===== config.mk =====
export PLATFORM = asap7
export DESIGN_NAME = simd_issue_flat
export DESIGN_NICKNAME = d
export VERILOG_FILES = /design/src/rtl/simd_pkg.sv /design/src/rtl/simd_issue_if.sv /design/src/rtl/simd_issue_fifo.sv /design/src/rtl/simd_issue.sv /design/src/flat_wrapper.sv
export SDC_FILE = /design/constraint.sdc
export NUM_CORES = 1
export LEC_CHECK = 0
export BUFFER_PORTS_ARGS = -buffer_cell BUFx2_ASAP7_75t_R
export CAP_MARGIN = 20
export CELL_PAD_IN_SITES_DETAIL_PLACEMENT = 1
export CELL_PAD_IN_SITES_GLOBAL_PLACEMENT = 1
export CORE_MARGIN = 2.5
export CORE_UTILIZATION = 42
export CORNER = TC
export CTS_CLUSTER_DIAMETER = 20
export DETAILED_ROUTE_END_ITERATION = 7
export GPL_ROUTABILITY_DRIVEN = 0
export PLACE_DENSITY_LB_ADDON = 0.2
export SLEW_MARGIN = 10
export SYNTH_ARGS = -nofsm -noshare
export SYNTH_HDL_FRONTEND = slang
export SYNTH_SLANG_ARGS = --single-unit

===== constraint.sdc =====
# times in ps, capacitances in fF
create_clock -name clk -period 350 [get_ports clk]
set_clock_uncertainty 20 [all_clocks]
set_input_delay 35 -clock clk [delete_from_list [all_inputs] [get_ports clk]]
set_output_delay 35 -clock clk [all_outputs]
set_load 0.5 [all_outputs]

===== src/rtl/simd_pkg.sv =====
// Shared types and the lane-wise arithmetic of the simd ALU and its issue front-end.
package simd_pkg;

   typedef logic [31:0] word_t;

   typedef enum logic [2:0] {
      OP_ADD32,
      OP_SUB32,
      OP_ADD16,
      OP_SUB16,
      OP_ADD8,
      OP_SUB8,
      OP_SEL0,
      OP_SEL1
   } op_t;

   localparam int SIMD_ISSUE_RSP_DEPTH_DFLT = 4;

   // Carries never cross lane boundaries in the packed 16/8-bit ops
   function automatic word_t simd_alu(op_t op, word_t a, word_t b);
      word_t y;
      y = '0;
      case (op)
         OP_ADD32: y = a + b;
         OP_SUB32: y = a - b;
         OP_ADD16: for (int i = 0; i < 2; i++) y[i*16 +: 16] = a[i*16 +: 16] + b[i*16 +: 16];
         OP_SUB16: for (int i = 0; i < 2; i++) y[i*16 +: 16] = a[i*16 +: 16] - b[i*16 +: 16];
         OP_ADD8:  for (int i = 0; i < 4; i++) y[i*8 +: 8] = a[i*8 +: 8] + b[i*8 +: 8];
         OP_SUB8:  for (int i = 0; i < 4; i++) y[i*8 +: 8] = a[i*8 +: 8] - b[i*8 +: 8];
         OP_SEL0:  y = a;
         OP_SEL1:  y = b;
         default:  y = '0;
      endcase
      return y;
   endfunction

endpackage


===== src/rtl/simd_issue_if.sv =====
// Request and response valid/ready channels between an op producer and simd_issue.
interface simd_issue_if
   import simd_pkg::*;
#(
   parameter int TAG_W = 4
);
   logic             req_vld;
   logic             req_rdy;
   op_t              req_op;
   word_t            req_a;
   word_t            req_b;
   logic [TAG_W-1:0] req_tag;
   logic             rsp_vld;
   logic             rsp_rdy;
   word_t            rsp_y;
   logic [TAG_W-1:0] rsp_tag;

   modport master (
      output req_vld, req_op, req_a, req_b, req_tag, rsp_rdy,
      input  req_rdy, rsp_vld, rsp_y, rsp_tag
   );

   modport slave (
      input  req_vld, req_op, req_a, req_b, req_tag, rsp_rdy,
      output req_rdy, rsp_vld, rsp_y, rsp_tag
   );
endinterface


===== src/rtl/simd_issue_fifo.sv =====
// Response queue; pointers wrap modulo DEPTH so any depth works, not only powers of two.
module simd_issue_fifo #(
   parameter int WIDTH = 8,
   parameter int DEPTH = 4,
   parameter int CNT_W = $clog2(DEPTH + 1)
) (
   input  logic             clk,
   input  logic             rst,
   input  logic             push,
   input  logic [WIDTH-1:0] push_data,
   input  logic             pop,
   output logic [WIDTH-1:0] pop_data,
   output logic [CNT_W-1:0] cnt,
   output logic             full,
   output logic             empty
);

   localparam int PTR_W = (DEPTH > 1) ? $clog2(DEPTH) : 1;
   localparam logic [PTR_W-1:0] LAST_PTR = PTR_W'(DEPTH - 1);
   localparam logic [CNT_W-1:0] FULL_CNT = CNT_W'(DEPTH);

   logic [WIDTH-1:0] mem [DEPTH];
   logic [PTR_W-1:0] wr_ptr, rd_ptr;
   logic             do_push, do_pop;

   assign full     = (cnt == FULL_CNT);
   assign empty    = (cnt == '0);
   assign do_push  = push & ~full;
   assign do_pop   = pop & ~empty;
   assign pop_data = mem[rd_ptr];

   always_ff @(posedge clk) begin
      if (rst) begin
         wr_ptr <= '0;
         rd_ptr <= '0;
         cnt    <= '0;
      end else begin
         if (do_push) wr_ptr <= (wr_ptr == LAST_PTR) ? '0 : wr_ptr + 1'b1;
         if (do_pop)  rd_ptr <= (rd_ptr == LAST_PTR) ? '0 : rd_ptr + 1'b1;
         case ({do_push, do_pop})
            2'b10:   cnt <= cnt + 1'b1;
            2'b01:   cnt <= cnt - 1'b1;
            default: cnt <= cnt;
         endcase
      end
   end

   // Storage needs no reset; occupancy is tracked entirely by cnt
   always_ff @(posedge clk) begin
      if (do_push) mem[wr_ptr] <= push_data;
   end

endmodule


===== src/rtl/simd_issue.sv =====
// Issue front-end for simd: credit-gated request acceptance, tag tracking across the
// one-cycle ALU pipe, and an in-order response queue toward a backpressured consumer.
module simd_issue
   import simd_pkg::*;
#(
   parameter int TAG_W     = 4,
   parameter int RSP_DEPTH = SIMD_ISSUE_RSP_DEPTH_DFLT
) (
   input  logic        clk,
   input  logic        rst,
   simd_issue_if.slave bus,
   output logic        simd_pass,
   output op_t         simd_op,
   output word_t       simd_a,
   output word_t       simd_b,
   input  word_t       simd_y,
   input  logic        simd_valid,
   output logic        err_r
);

   localparam int CNT_W = $clog2(RSP_DEPTH + 1);
   localparam logic [CNT_W:0] CREDIT_LIM = (CNT_W + 1)'(RSP_DEPTH);

   typedef struct packed {
      logic [TAG_W-1:0] tag;
      word_t            y;
   } rsp_entry_t;

   logic             rst_q;
   logic             inflight_r;
   logic [TAG_W-1:0] tag_r;
   logic [CNT_W-1:0] cnt_r;
   logic [CNT_W:0]   credits_used;
   logic             accept, push, pop, full, empty;
   logic             stray, overflow;
   rsp_entry_t       push_entry, pop_entry;

   // Queued plus in-flight results must fit, so a result never finds the queue full
   assign credits_used = {1'b0, cnt_r} + {{CNT_W{1'b0}}, inflight_r};
   assign bus.req_rdy  = ~rst_q & (credits_used < CREDIT_LIM);
   assign accept       = bus.req_vld & bus.req_rdy;

   assign simd_pass = accept;
   assign simd_op   = bus.req_op;
   assign simd_a    = bus.req_a;
   assign simd_b    = bus.req_b;

   assign stray      = simd_valid ^ inflight_r;
   assign overflow   = simd_valid & inflight_r & full;
   assign push       = simd_valid & inflight_r & ~full;
   assign push_entry = '{tag: tag_r, y: simd_y};
   assign pop        = bus.rsp_vld & bus.rsp_rdy;

   assign bus.rsp_vld = ~empty;
   assign bus.rsp_y   = pop_entry.y;
   assign bus.rsp_tag = pop_entry.tag;

   always_ff @(posedge clk) begin
      if (rst) begin
         rst_q      <= 1'b1;
         inflight_r <= 1'b0;
         tag_r      <= '0;
         err_r      <= 1'b0;
      end else begin
         rst_q      <= 1'b0;
         inflight_r <= accept;
         if (accept) tag_r <= bus.req_tag;
         if (stray | overflow) err_r <= 1'b1;
      end
   end

   simd_issue_fifo #(
      .WIDTH ($bits(rsp_entry_t)),
      .DEPTH (RSP_DEPTH),
      .CNT_W (CNT_W)
   ) u_fifo (
      .clk       (clk),
      .rst       (rst),
      .push      (push),
      .push_data (push_entry),
      .pop       (pop),
      .pop_data  (pop_entry),
      .cnt       (cnt_r),
      .full      (full),
      .empty     (empty)
   );

endmodule

===== src/flat_wrapper.sv =====
// flat-port wrapper written by rule: the top's interface ports become plain ports
module simd_issue_flat import simd_pkg::*;
#(
   parameter int TAG_W     = 4,
   parameter int RSP_DEPTH = SIMD_ISSUE_RSP_DEPTH_DFLT
)
  (clk, rst, simd_pass, simd_op, simd_a, simd_b, simd_y, simd_valid, err_r, bus_req_vld, bus_req_op, bus_req_a, bus_req_b, bus_req_tag, bus_rsp_rdy, bus_req_rdy, bus_rsp_vld, bus_rsp_y, bus_rsp_tag);
  simd_issue_if #(.TAG_W(TAG_W)) bus_i ();
  input  logic clk;
  input  logic rst;
  output logic simd_pass;
  output op_t simd_op;
  output word_t simd_a;
  output word_t simd_b;
  input  word_t simd_y;
  input  logic simd_valid;
  output logic err_r;
  input wire logic [$bits(bus_i.req_vld)-1:0] bus_req_vld;
  input wire logic [$bits(bus_i.req_op)-1:0] bus_req_op;
  input wire logic [$bits(bus_i.req_a)-1:0] bus_req_a;
  input wire logic [$bits(bus_i.req_b)-1:0] bus_req_b;
  input wire logic [$bits(bus_i.req_tag)-1:0] bus_req_tag;
  input wire logic [$bits(bus_i.rsp_rdy)-1:0] bus_rsp_rdy;
  output wire logic [$bits(bus_i.req_rdy)-1:0] bus_req_rdy;
  output wire logic [$bits(bus_i.rsp_vld)-1:0] bus_rsp_vld;
  output wire logic [$bits(bus_i.rsp_y)-1:0] bus_rsp_y;
  output wire logic [$bits(bus_i.rsp_tag)-1:0] bus_rsp_tag;
  assign bus_i.req_vld = bus_req_vld;
  assign bus_i.req_op = bus_req_op;
  assign bus_i.req_a = bus_req_a;
  assign bus_i.req_b = bus_req_b;
  assign bus_i.req_tag = bus_req_tag;
  assign bus_i.rsp_rdy = bus_rsp_rdy;
  assign bus_req_rdy = bus_i.req_rdy;
  assign bus_rsp_vld = bus_i.rsp_vld;
  assign bus_rsp_y = bus_i.rsp_y;
  assign bus_rsp_tag = bus_i.rsp_tag;
  simd_issue #(.TAG_W(TAG_W), .RSP_DEPTH(RSP_DEPTH)) u_core (.clk(clk), .rst(rst), .bus(bus_i), .simd_pass(simd_pass), .simd_op(simd_op), .simd_a(simd_a), .simd_b(simd_b), .simd_y(simd_y), .simd_valid(simd_valid), .err_r(err_r));
endmodule

; Yosys cells after proc, flatten, opt, wreduce, memory -nomap -nowiden
; Memory sizes are Yosys's and may differ from the RTL's. A register that Yosys moved wholly into a read port is not among the register bits.
; Index checks and enable logic that the tools add are counted.
[word_totals]
register_bits = 14
ram_bits = 144
inputBits = 108
output_inout_bits = 107
word_cells = 42
n_memories = 1
[mem_list]
columns = memory, depth, word_bits, rd, rd_ports_with_merged_regs, write_ports, line_no
row1 = u_core.u_fifo.mem, 4, 36, 1, 1, 1, simd_issue_fifo.sv:22  ; logic [WIDTH-1:0] mem [DEPTH];
[classes]
add_sub_neg = 5
magnitude_cmp = 1
eq_ne = 5
n_mux = 8
bitwise = 13
reduce_logical = 2
[op_table]
columns = operator, count
row1 = 1-bit bitwise AND, 8
row2 = 2-bit two-way mux, 4
row3 = 2-bit == test (second input constant), 3
row4 = 3-bit one-hot mux with 2 select lines, 1
row5 = 2-bit by 1-bit adder with 2-bit output (second input constant), 2
row6 = 3-bit by 1-bit adder with 4-bit output, 1
row7 = 4-bit by 3-bit < comparator with 1-bit output (second input constant), 1
row8 = 3-bit by 1-bit adder with 3-bit output (second input constant), 1
row9 = 3-bit == test (second input constant), 1
row10 = 3-bit logical NOT, 1
row11 = 1-bit two-way mux, 3
row12 = 1-bit NOT, 3
row13 = 3-bit by 1-bit subtractor with 3-bit output (second input constant), 1
row14 = 2-bit by 1-bit == test with 1-bit output (second input constant), 1
row15 = 2-bit nonzero test, 1
row16 = 1-bit bitwise OR, 1
row17 = 1-bit XOR, 1

; Longest topological paths before layout
; Gate-level depths: netlist of run 1.
[depth]
ltp_word = 6
depth_mapped = 7
ltp_nobuf = 4

; By module
; From an unflattened synthesis of run 1, not the netlist that was laid out.
[hier_totals]
cells_unflattened = 938
hier_area_um2 = 111.537
[by_module_without_submodules]
columns = mod, instances, cells_each, area_per_inst_um2
row1 = simd_issue_fifo, 1, 836, 102.293
row2 = simd_issue, 1, 102, 9.244

; Worst setup path after synthesis of run 1
; No wires, ideal clock.
[synth_path]
path_kind = reg2reg
start = reg u_core.u_fifo.cnt[1]
end = mem u_core.u_fifo.mem[3][26] (netlist bit)
setup_ps = 17.0
t_arrival_ps = 218.8
required_ps = 313.0
path_slack_ps = 94.2
path_stages_with_launch = 8
n_path_buf = 3
path_cell_list = DFFHQNx1 -> BUFx3 -> NAND2x1 -> OA211x2 -> BUFx6f -> NAND2x2 -> BUFx6f -> AO21x2
[synth_between]
elab_chain_cells = 6
[synth_lines]
columns = item, line_no
row1 = from (decl), simd_issue_fifo.sv:13  ; output logic [CNT_W-1:0] cnt,
row2 = from (signal assigned), simd_issue_fifo.sv:41  ; 2'b10: cnt <= cnt + 1'b1;
row3 = from (signal assigned), simd_issue_fifo.sv:42  ; 2'b01: cnt <= cnt - 1'b1;
row4 = from (signal assigned), simd_issue_fifo.sv:43  ; default: cnt <= cnt;
row5 = 3-bit == test *, simd_issue_fifo.sv:26  ; assign full = (cnt == FULL_CNT);
row6 = 1-bit NOT *, "simd_issue_fifo.sv:28, simd_issue.sv:50"
row7 = 1-bit bitwise AND, simd_issue.sv:50  ; assign push = simd_valid & inflight_r & ~full;
row8 = 1-bit bitwise AND *, simd_issue_fifo.sv:28  ; assign do_push = push & ~full;
row9 = 1-bit two-way mux *, simd_issue_fifo.sv:50  ; if (do_push) mem[wr_ptr] <= push_data;
row10 = 1-bit two-way mux (not written as such) *, simd_issue_fifo.sv:50
row11 = to (decl), simd_issue_fifo.sv:22
; Every way passes the cells marked *; elsewhere a longest branch is shown, timed or not.

; Worst setup path after layout of run 1
[layout_path]
start = reg u_core.inflight_r
end = mem u_core.u_fifo.mem[1][25] (netlist bit)
[layout_between]
elab_chain_cells = 5
[layout_lines]
columns = item, line_no
row1 = from (decl), simd_issue.sv:30  ; logic inflight_r;
row2 = from (signal assigned), simd_issue.sv:66  ; inflight_r <= accept;
row3 = 1-bit bitwise AND (2 in a row), simd_issue.sv:50
row4 = 1-bit bitwise AND, simd_issue_fifo.sv:28
row5 = 1-bit two-way mux, simd_issue_fifo.sv:50
row6 = 1-bit two-way mux (not written as such), simd_issue_fifo.sv:50
; No other way between the ends.

==> run_results.csv, run 1 <==
group,metric,value,unit
placed_design,place_area,113,um2
pwr,p_sw,0.355,mW
floorplan,die_y,21.3,um
cells_and_area,n_antenna_cell,0,
critical_path,startpoint,"u_core.inflight_r$_SDFF_PP0_",
yosys,syn_area,112,um2
cells_and_area,syn2layout_area_growth,18.3,%
yosys,synth-main-ff-cell,"DFFHQNx1",
yosys,ys_warn_count,1,
global_route,grt_pass1_vias,8406,
cells_and_area,fillers,1772,
sta,setup_tns,-499,ps
critical_path,crit_fanout,101,
sta,slew_violations,0,
clock_tree,path_clk_slew,17,ps
pwr,powerDensity,11000,nW/um2
pwr,switching_share,24.4,%
sta,period_share,106,%
clock_tree,cts.sinks,160,
pwr,p_clk_share,37.0,%
floorplan,design.die.area,455,um2
yosys,syn_nets,1011,
yosys,yosys-top-cells-area,"DFFHQNx1 (42%), AO21x1 (12%), AOI21x1 (8.7%), BUFx2 (7.2%), AND3x1 (6.6%)",
floorplan,io_pins,215,
critical_path,critPathCaptureType,"flip-flop",
pwr,power_frac_seq,45.2,%
pwr,p_int,1.10,mW
clock_tree,tritoncts,"done",
yosys,synth-seq-cells,160,
detailed_routing,ant_nets,0,
sta,rsz0062_at_grt,"true",
critical_path,cp.arrival,423,ps
critical_path,cp.required,401,ps
sta,tightestPinTransition,269,ps
yosys,syn_inst,903,
cells_and_area,fin_cells,1176,
yosys,avgSynthCellArea,0.124,um2
clock_tree,htreeDepth,4,
yosys,synth_seq_area_share,41.6,%
min_path,hp-class,"in2reg",
yosys,synth_top_area_share,41.6,%
pwr,power_frac_comb,17.8,%
detailed_routing,wl_per_cell,2.50,um
cells_and_area,drive_above_1_share,38.4,%
placed_design,preCtsSetupSlack,50.7,ps
cells_and_area,nets,1153,
pwr,power,1.46,mW
detailed_routing,drt_iter0_drc,172,
yosys,ys_async_sr_fraction,0,%
cells_and_area,multiInputGateArea,51.1,um2
yosys,synth.distinct_cells,24,
clock_tree,clock_latency,85,ps
floorplan,die_x,21.3,um
placed_design,hpwl,1740,um
detailed_routing,totalWireLength,2940,um
critical_path,path_class,"reg2reg",
cells_and_area,final-seq-area,46.7,um2
sta,hold_viol_final,0,
flow_run,drv_cap,0,
global_route,grt_pass1_wl,4440,um
sta,layout_min_cycle_time,372,ps
placed_design,port_buffers,80,
critical_path,r2r-start,"u_core.inflight_r$_SDFF_PP0_",
detailed_routing,vias,8486,
sta,fmax,2690,MHz
floorplan,floorplan.initialDensity,43.3,%
outcome,status,"finished with violations",
clock_tree,max-clock-path-buffers,2,
floorplan,fp-row-count,59,
placed_design,dp_cells,982,
floorplan,core_region_area,259,um2
pwr,p_leak,133,nW
clock_tree,cts_root_buf,"BUFx4",
global_route,grt_usage,7.59,%
global_route,gr-total-overflow,0,
min_path,min_from,"simd_y[0]",
pwr,ir_drop,0.00351,V
detailed_routing,first_pass_iters,4,
sta,relSlewSlack,15.8,%
outcome,failed_checks,"setup timing",
yosys,yosysTopAreaCell,"DFFHQNx1",
detailed_routing,vias_per_cell,7.22,
critical_path,worstSetupStartpointType,"flip-flop",
detailed_routing,drc,0,
sta,fin_ws,-21.8,ps
global_route,grt_start_max_net_pins,102,
clock_tree,numCtsBuffers,17,
cells_and_area,design_area,133,um2
sta,finalSetupViolations,68,
==> synthesized netlist by cell type, types with 2 or more instances <==
master and count:
AND2x2 9, AND2x4 2, AND3x1 85, AO21x1 152, AO21x2 52, AOI21x1 84, BUFx2 110, BUFx3 16
BUFx4f 6, BUFx6f 5, DFFHQNx1 160, INVx1 83, NAND2x1 43, NAND2x2 2, NAND3x1 2, NOR2x1 39
OA211x2 41, OA21x2 3, OR3x1 2, OR4x1 2, XNOR2x2 2
==> path summary, 6_finish.rpt <==
check,to,slack [ps],cells after the start
setup / recovery,u_core.u_fifo.mem[1][25]$_DFFE_PP_,-22,6
hold / removal,u_core.u_fifo.mem[1][0]$_DFFE_PP_,6,5
setup reg to reg,u_core.u_fifo.mem[1][25]$_DFFE_PP_,-22,6
hold reg to reg,u_core.u_fifo.mem[3][33]$_DFFE_PP_,33,1
==> logic make-up (layout without fill, tap and decap cells) <==
family          after synthesis  after routing  share of synthesized area, %
flops                       160            160                          41.6
compound gates              334            334                          30.1
simple gates                186            186                          14.9
buf+inv                     220            375                          12.9
xor+xnor                      3              3                         0.442
==> state kept, by name (all words and copies together), names as in the netlist, named ones only <==
signal	flops
u_core.inflight_r	1
u_core.tag_r	4
u_core.err_r	1
u_core.u_fifo.mem	144
u_core.rst_q	1
u_core.u_fifo.cnt	3
u_core.u_fifo.rd_ptr	2
u_core.u_fifo.wr_ptr	2
==> worst max-delay path, stage by stage (launching register included) <==
cell and delay, ps:
DFFHQNx1 65, INVx1 16, OA211x2 59, BUFx24 41, AOI21x1 31, AO21x1 23, BUFx2 18
==> metrics by stage <==
step	hold slack [ps]	utilization (%)
after detailed placement	31.4	43.5
final	6.26	51.2
after CTS	0.639	50.9
after floorplan	4.39	-
after global placement	31.4	43.5
after global routing	1.18	51.2
==> cell type report <==
cell class                 count  area share (%)
clock buffer                  25            3.89
multi-input combinational    523            38.6
timing repair buffer         260            16.3
tap                          118            2.60
clock inverter                 7           0.671
inverter                      83            2.74
sequential                   160            35.2
==> layout by cell type, fill, tap and decap left out, types with 5 or more instances in the layout <==
master	netlist	layout
BUFx2	110	219
DFFHQNx1	160	159
AO21x1	152	152
AND3x1	85	85
AOI21x1	84	84
INVx1	83	83
AO21x2	52	52
NAND2x1	43	42
OA211x2	41	41
NOR2x1	39	39
BUFx3	16	28
BUFx10	0	20
AND2x2	9	9
BUFx12f	0	5
BUFx6f	5	5
==> power groups by stage <==
stage / registers [mW] / clock network, mW / logic (mW)
global route: 0.661 / 0.558 / 0.277
CTS: 0.659 / 0.542 / 0.260
detailed placement: 0.677 / 0 / 0.225
finish: 0.659 / 0.539 / 0.260
floorplan: 0.674 / 0 / 0.171
global placement: 0.676 / 0 / 0.220
==> per-layer routing <==
layer | track usage (%) | vias to the layer above | routed length, um
M1 | - | 3251 | -
M5 | 2.48 | 26 | 140
M6 | 0.329 | 0 | 11
M2 | 15.2 | 4669 | 1060
M7 | 0 | - | 0
M3 | 15.9 | 358 | 1450
M4 | 3.08 | 182 | 272
==> timing repair <==
action | CTS | global route
gates resized for setup | 35 | 10
endpoints found under the setup margin | 37 | 37
hold buffers | 153 | 0
pin swaps | 0 | 1
setup buffers | 1 | 3
gates cloned | 3 | 2
endpoints found under the hold margin | 143 | 0
Power figures use the tool's default switching activity.
==> run 2: changes to the inputs <==
--- a/config.mk
+++ b/config.mk
@@ -15,7 +15,7 @@
 export CTS_CLUSTER_DIAMETER = 20
 export DETAILED_ROUTE_END_ITERATION = 7
 export GPL_ROUTABILITY_DRIVEN = 0
-export PLACE_DENSITY_LB_ADDON = 0.2
+export PLACE_DENSITY = 0.81
 export SLEW_MARGIN = 10
 export SYNTH_ARGS = -nofsm -noshare
 export SYNTH_HDL_FRONTEND = slang
==> run_results.csv, run 2 (synthesized netlist as in run 1, its figures left out) <==
group,metric,value,unit
outcome,status,"finished with violations",
outcome,failed_checks,"setup timing",
sta,relSlewSlack,42.3,%
cells_and_area,syn2layout_area_growth,19.9,%
sta,rsz0062_at_grt,"true",
sta,finalSetupViolations,63,
sta,period_share,104,%
clock_tree,max-clock-path-buffers,2,
cells_and_area,largest_register_ff_count,144,
cells_and_area,nets,1157,
critical_path,max_stage_delay,73,ps
cells_and_area,fin_cells,1180,
min_path,hp-class,"in2reg",
cells_and_area,mostFrequentLayoutCell,"BUFx2",
detailed_routing,wl_m2,1020,um
sta,hold_viol_final,0,
placed_design,dp_cells,981,
pwr,p_leak,137,nW
floorplan,fp-row-count,59,
floorplan,die_y,21.3,um
pwr,powerDensity,11200,nW/um2
floorplan,io_pins,215,
critical_path,crit_family,"compound AO/OA/AOI/OAI gates",
clock_tree,cts.sinks,160,
detailed_routing,vias_per_cell,7.14,
placed_design,port_buffers,80,
critical_path,worstSetupStartpointType,"flip-flop",
clock_tree,path_clk_slew,17,ps
global_route,grt_pass1_vias,8353,
critical_path,crit_fanout,92,
clock_tree,htreeDepth,4,
clock_tree,clock_latency,85,ps
global_route,grt_pass1_wl,4410,um
flow_run,drv_cap,0,
detailed_routing,drt_iter0_drc,165,
placed_design,preCtsSetupSlack,38.7,ps
detailed_routing,drc,0,
critical_path,worst_path_max_delay_cell,"OA211x2",
cells_and_area,top_register,"u_core.u_fifo.mem",
sta,fmax,2740,MHz
detailed_routing,ant_nets,0,
detailed_routing,totalWireLength,2890,um
placed_design,hpwl,1650,um
detailed_routing,first_pass_iters,3,
critical_path,cp.required,401,ps
sta,tightestPinTransition,185,ps
critical_path,worst-path-buf-inv,3,
clock_tree,cts_root_buf,"BUFx4",
floorplan,die_x,21.3,um
global_route,grt_usage,7.52,%
cells_and_area,mostFrequentLayoutCells,"BUFx2 (220), DFFHQNx1 (159), AO21x1 (152)",
clock_tree,numCtsBuffers,17,
detailed_routing,wl_m4,292,um
sta,fin_ws,-15.2,ps
detailed_routing,route.m3.wl,1420,um
cells_and_area,largest_registers,"u_core.u_fifo.mem: 144 flops, u_core.tag_r: 4 flops, u_core.u_fifo.cnt: 3 flops",
critical_path,cp.arrival,416,ps
floorplan,floorplan.initialDensity,43.3,%
sta,slew_violations,0,
global_route,grt_start_max_net_pins,93,
cells_and_area,n_antenna_cell,0,
sta,layout_min_cycle_time,365,ps
critical_path,path_cells,"INVx1 -> OA211x2 -> BUFx24 -> AOI21x1 -> AO21x1 -> BUFx2",
clock_tree,tritoncts,"done",
detailed_routing,vias,8430,
cells_and_area,drive_above_1_share,38.5,%
critical_path,critPathCaptureType,"flip-flop",
critical_path,rrSetupSlack,-15,ps
critical_path,path_class,"reg2reg",
global_route,gr-total-overflow,0,
pwr,ir_drop,0.00422,V
detailed_routing,wl_per_cell,2.45,um
floorplan,core_region_area,259,um2
floorplan,design.die.area,455,um2
run 2: changes by cell type in the layout (fill, tap and decap cells not counted), sizes merged:
cell     change
BUF          +3
CKINVDC      +2
INV          -1
run 2: cell type report:
cell class	count	area [um2]
Clock buffer	24	5.60
Sequential cell	160	46.7
Tap cell	118	3.44
Fill cell	1782	125
Multi-Input combinational cell	523	51.1
Timing Repair Buffer	264	22.5
Clock inverter	8	1.46
Inverter	83	3.63
run 2: metrics by stage:
stage	util (%)	setup TNS (ps)	total power, mW	cell area (um2)	hold WS [ps]
after floorplan	-	0	0.845	112	4.39
after global placement	43.6	0	0.897	113	31.2
after detailed placement	43.6	0	0.900	113	30.9
after CTS	51.7	-147	1.51	134	0.710
after global routing	51.9	-567	1.54	134	1.10
final	51.9	-366	1.50	134	3.45
run 2: power breakdown:
group / switching (mW) / internal [mW]
clock: 0.233 / 0.354
sequential: 0.0319 / 0.626
combinational: 0.101 / 0.158
total: 0.366 / 1.14
run 2: tightest hold or removal path, stage by stage:
cell	delay (ps)
BUFx2	13
BUFx2	23
BUFx2	24
OR4x1	19
AOI21x1	9
run 2: final timing paths:
path	endpoint	depth (start not counted)	start
max reg2reg	u_core.u_fifo.mem[2][24]$_DFFE_PP_	6	u_core.inflight_r$_SDFF_PP0_
max	u_core.u_fifo.mem[2][24]$_DFFE_PP_	6	u_core.inflight_r$_SDFF_PP0_
min	u_core.u_fifo.cnt[2]$_SDFFE_PP0P_	5	bus_rsp_rdy
min reg2reg	u_core.u_fifo.mem[3][32]$_DFFE_PP_	1	u_core.u_fifo.mem[3][32]$_DFFE_PP_
run 2: metal layers:
layer	vias to the layer above	global-route usage (%)	share of wire [%]
M7	-	0	0
M6	0	0.263	0.24
M5	18	2.87	5.2
M4	177	2.54	10
M3	399	15.6	49
M2	4576	15.4	35
M1	3260	-	-
run 2: timing repair:
| item | in CTS | in global routing |
|---|---|---|
| endpoints found under the hold margin | 141 | 0 |
| hold buffers | 153 | 0 |
| gates cloned | 8 | 0 |
| gates resized for setup | 28 | 2 |
| setup buffers | 1 | 5 |
| pin swaps | 0 | 1 |
| setup endpoints to repair | 37 | 37 |
==> run 3: changes to the inputs <==
--- a/config.mk
+++ b/config.mk
@@ -15,6 +15,7 @@
 export CTS_CLUSTER_DIAMETER = 20
 export DETAILED_ROUTE_END_ITERATION = 7
 export GPL_ROUTABILITY_DRIVEN = 0
+export MAX_ROUTING_LAYER = M5
 export PLACE_DENSITY = 0.81
 export SLEW_MARGIN = 10
 export SYNTH_ARGS = -nofsm -noshare
==> constraint.sdc (replaced) <==
# times in ps, capacitances in fF
create_clock -name clk -period 350 [get_ports clk]
set_clock_uncertainty 20 [all_clocks]
set_input_delay 17.5 -clock clk [delete_from_list [all_inputs] [get_ports clk]]
set_output_delay 17.5 -clock clk [all_outputs]
set_load 0.5 [all_outputs]
==> run_results.csv, run 3 (synthesized netlist as in run 1, its figures left out) <==
group,metric,value,unit
detailed_routing,first_pass_iters,4,
global_route,grt_start_max_net_pins,125,
floorplan,die_x,21.3,um
sta,layout_min_cycle_time,351,ps
clock_tree,htreeDepth,4,
min_path,hp-class,"in2reg",
pwr,powerDensity,11000,nW/um2
min_path,min_from,"simd_y[7]",
sta,finalSetupViolations,1,
critical_path,cp.arrival,313,ps
pwr,power_frac_comb,17.4,%
critical_path,critPathCaptureType,"primary output",
placed_design,port_buffers,80,
cells_and_area,mostFrequentLayoutCells,"BUFx2 (273), DFFHQNx1 (159), AO21x1 (152)",
sta,period_share,100,%
min_path,min_path_cells,6,
outcome,status,"finished with violations",
sta,fin_ws,-0.823,ps
critical_path,cp.required,313,ps
global_route,gr-total-overflow,0,
global_route,grt_usage,9.26,%
detailed_routing,wl_m4,278,um
clock_tree,cts_root_buf,"BUFx4",
floorplan,floorplan.initialDensity,43.3,%
detailed_routing,vias,8492,
cells_and_area,largest_registers,"u_core.u_fifo.mem: 144 flops, u_core.tag_r: 4 flops, u_core.u_fifo.cnt: 3 flops",
floorplan,die_y,21.3,um
critical_path,rr_endpoint,"u_core.u_fifo.mem[1][19]$_DFFE_PP_",
clock_tree,path_clk_slew,17,ps
cells_and_area,top_register,"u_core.u_fifo.mem",
placed_design,place_area,113,um2
sta,rsz0062_at_grt,"true",
flow_run,drv_cap,0,
pwr,power_frac_seq,44.2,%
cells_and_area,largest_register_ff_count,144,
pwr,p_int,1.14,mW
detailed_routing,wl_per_cell,2.28,um
cells_and_area,nets,1194,
clock_tree,max-clock-path-buffers,2,
cells_and_area,fillers,1806,
cells_and_area,design_area,135,um2
pwr,p_leak,136,nW
detailed_routing,ant_nets,0,
clock_tree,tritoncts,"done",
pwr,switching_share,23.6,%
pwr,p_clk_share,38.4,%
detailed_routing,route.m3.wl,1340,um
critical_path,crit_fanout,39,
outcome,failed_checks,"setup timing",
global_route,grt_pass1_wl,4240,um
clock_tree,numCtsBuffers,17,
floorplan,design.die.area,455,um2
cells_and_area,mostFrequentLayoutCell,"BUFx2",
sta,hold_viol_final,0,
floorplan,core_region_area,259,um2
detailed_routing,wl_m2,1010,um
detailed_routing,vias_per_cell,6.98,
floorplan,fp-row-count,59,
placed_design,hpwl,1710,um
pwr,ir_drop,0.00384,V
cells_and_area,final-seq-area,46.7,um2
cells_and_area,syn2layout_area_growth,20.9,%
sta,slew_violations,0,
floorplan,io_pins,215,
cells_and_area,multiInputGateArea,51.0,um2
detailed_routing,drt_iter0_drc,195,
sta,relSlewSlack,61.1,%
cells_and_area,n_antenna_cell,0,
critical_path,rr_worst_depth,6,
sta,hold_ws,5.18,ps
clock_tree,clock_latency,84,ps
critical_path,rrSetupSlack,26,ps
global_route,grt_pass1_vias,8108,
clock_tree,cts.sinks,160,
detailed_routing,totalWireLength,2770,um
detailed_routing,drc,0,
critical_path,r2r-start,"u_core.inflight_r$_SDFF_PP0_",
cells_and_area,drive_above_1_share,40.7,%
sta,setup_tns,-0.823,ps
sta,fmax,2850,MHz
sta,tightestPinTransition,125,ps
critical_path,path_class,"reg2out",
critical_path,worstSetupStartpointType,"flip-flop",
pwr,power,1.49,mW
min_path,hold-path-endpoint,"u_core.u_fifo.mem[2][7]$_DFFE_PP_",
pwr,p_sw,0.353,mW
cells_and_area,finalCoreUtilization,52.3,%
==> run 3: what timing repair did <==
action | in CTS | in global routing
hold endpoints to repair | 144 | 0
hold buffers | 194 | 0
setup buffers | 1 | 3
endpoints found under the setup margin | 29 | 34
gates cloned | 0 | 2
resized for setup | 8 | 15
pin swaps | 0 | 9
==> run 3: area by class of cell <==
class                   count  share of cell area (%)
flip-flops and latches    160                    34.5
repair buffers            301                    17.8
clock inverters             6                   0.570
well taps                 118                    2.54
clock buffers              26                    4.27
multi-input cells         523                    37.7
inverters                  83                    2.68
==> run 3: power groups by stage <==
stage / Clock [mW] / Combinational [mW] / Sequential, mW
2_1_floorplan: 0 / 0.171 / 0.674
3_3_place_gp: 0 / 0.221 / 0.676
3_5_place_dp: 0 / 0.223 / 0.677
4_1_cts: 0.578 / 0.261 / 0.660
5_1_grt: 0.593 / 0.277 / 0.662
6_report: 0.574 / 0.260 / 0.659
==> run 3: worst max-delay path by stage <==
| stage | endpoint | slack [ps] | startpoint | cells after the start |
|---|---|---|---|---|
| floorplan | u_core.u_fifo.mem[3][26]$_DFFE_PP_ | 94 | u_core.u_fifo.cnt[1]$_SDFFE_PP0P_ | 7 |
| global placement | u_core.u_fifo.cnt[2]$_SDFFE_PP0P_ | 54 | u_core.inflight_r$_SDFF_PP0_ | 5 |
| detailed placement | u_core.u_fifo.cnt[2]$_SDFFE_PP0P_ | 49 | u_core.inflight_r$_SDFF_PP0_ | 5 |
| CTS | bus_rsp_y[30] | -0.1 | flip-flop | 5 |
| global route | bus_rsp_y[30] | -7 | flip-flop | 6 |
| finish | bus_rsp_y[30] | -0.8 | flip-flop | 6 |
==> run 3: routing by layer <==
| metal | vias to the layer above | share of wire (%) | track usage (%) |
|---|---|---|---|
| M5 | 0 | 5.2 | 2.71 |
| M1 | 3335 | - | - |
| M3 | 364 | 48 | 14.6 |
| M7 | - | 0 | - |
| M4 | 197 | 10 | 2.61 |
| M6 | 0 | 0 | - |
| M2 | 4596 | 36 | 14.7 |
==> run 3: worst max-delay path, stage by stage, from the launching register on <==
cell and delay, ps:
DFFHQNx3 69, BUFx3 25, BUFx16f 24, NAND2x1 15, OA211x2 37, AO21x1 23
BUFx2 20
==> run 3: stage by stage <==
step / setup slack [ps] / cells
2_1_floorplan: 94.2 / 903
3_3_place_gp: 54.4 / 985
3_5_place_dp: 48.7 / 985
4_1_cts: -0.140 / 1212
5_1_grt: -7.29 / 1217
6_report: -0.823 / 1217
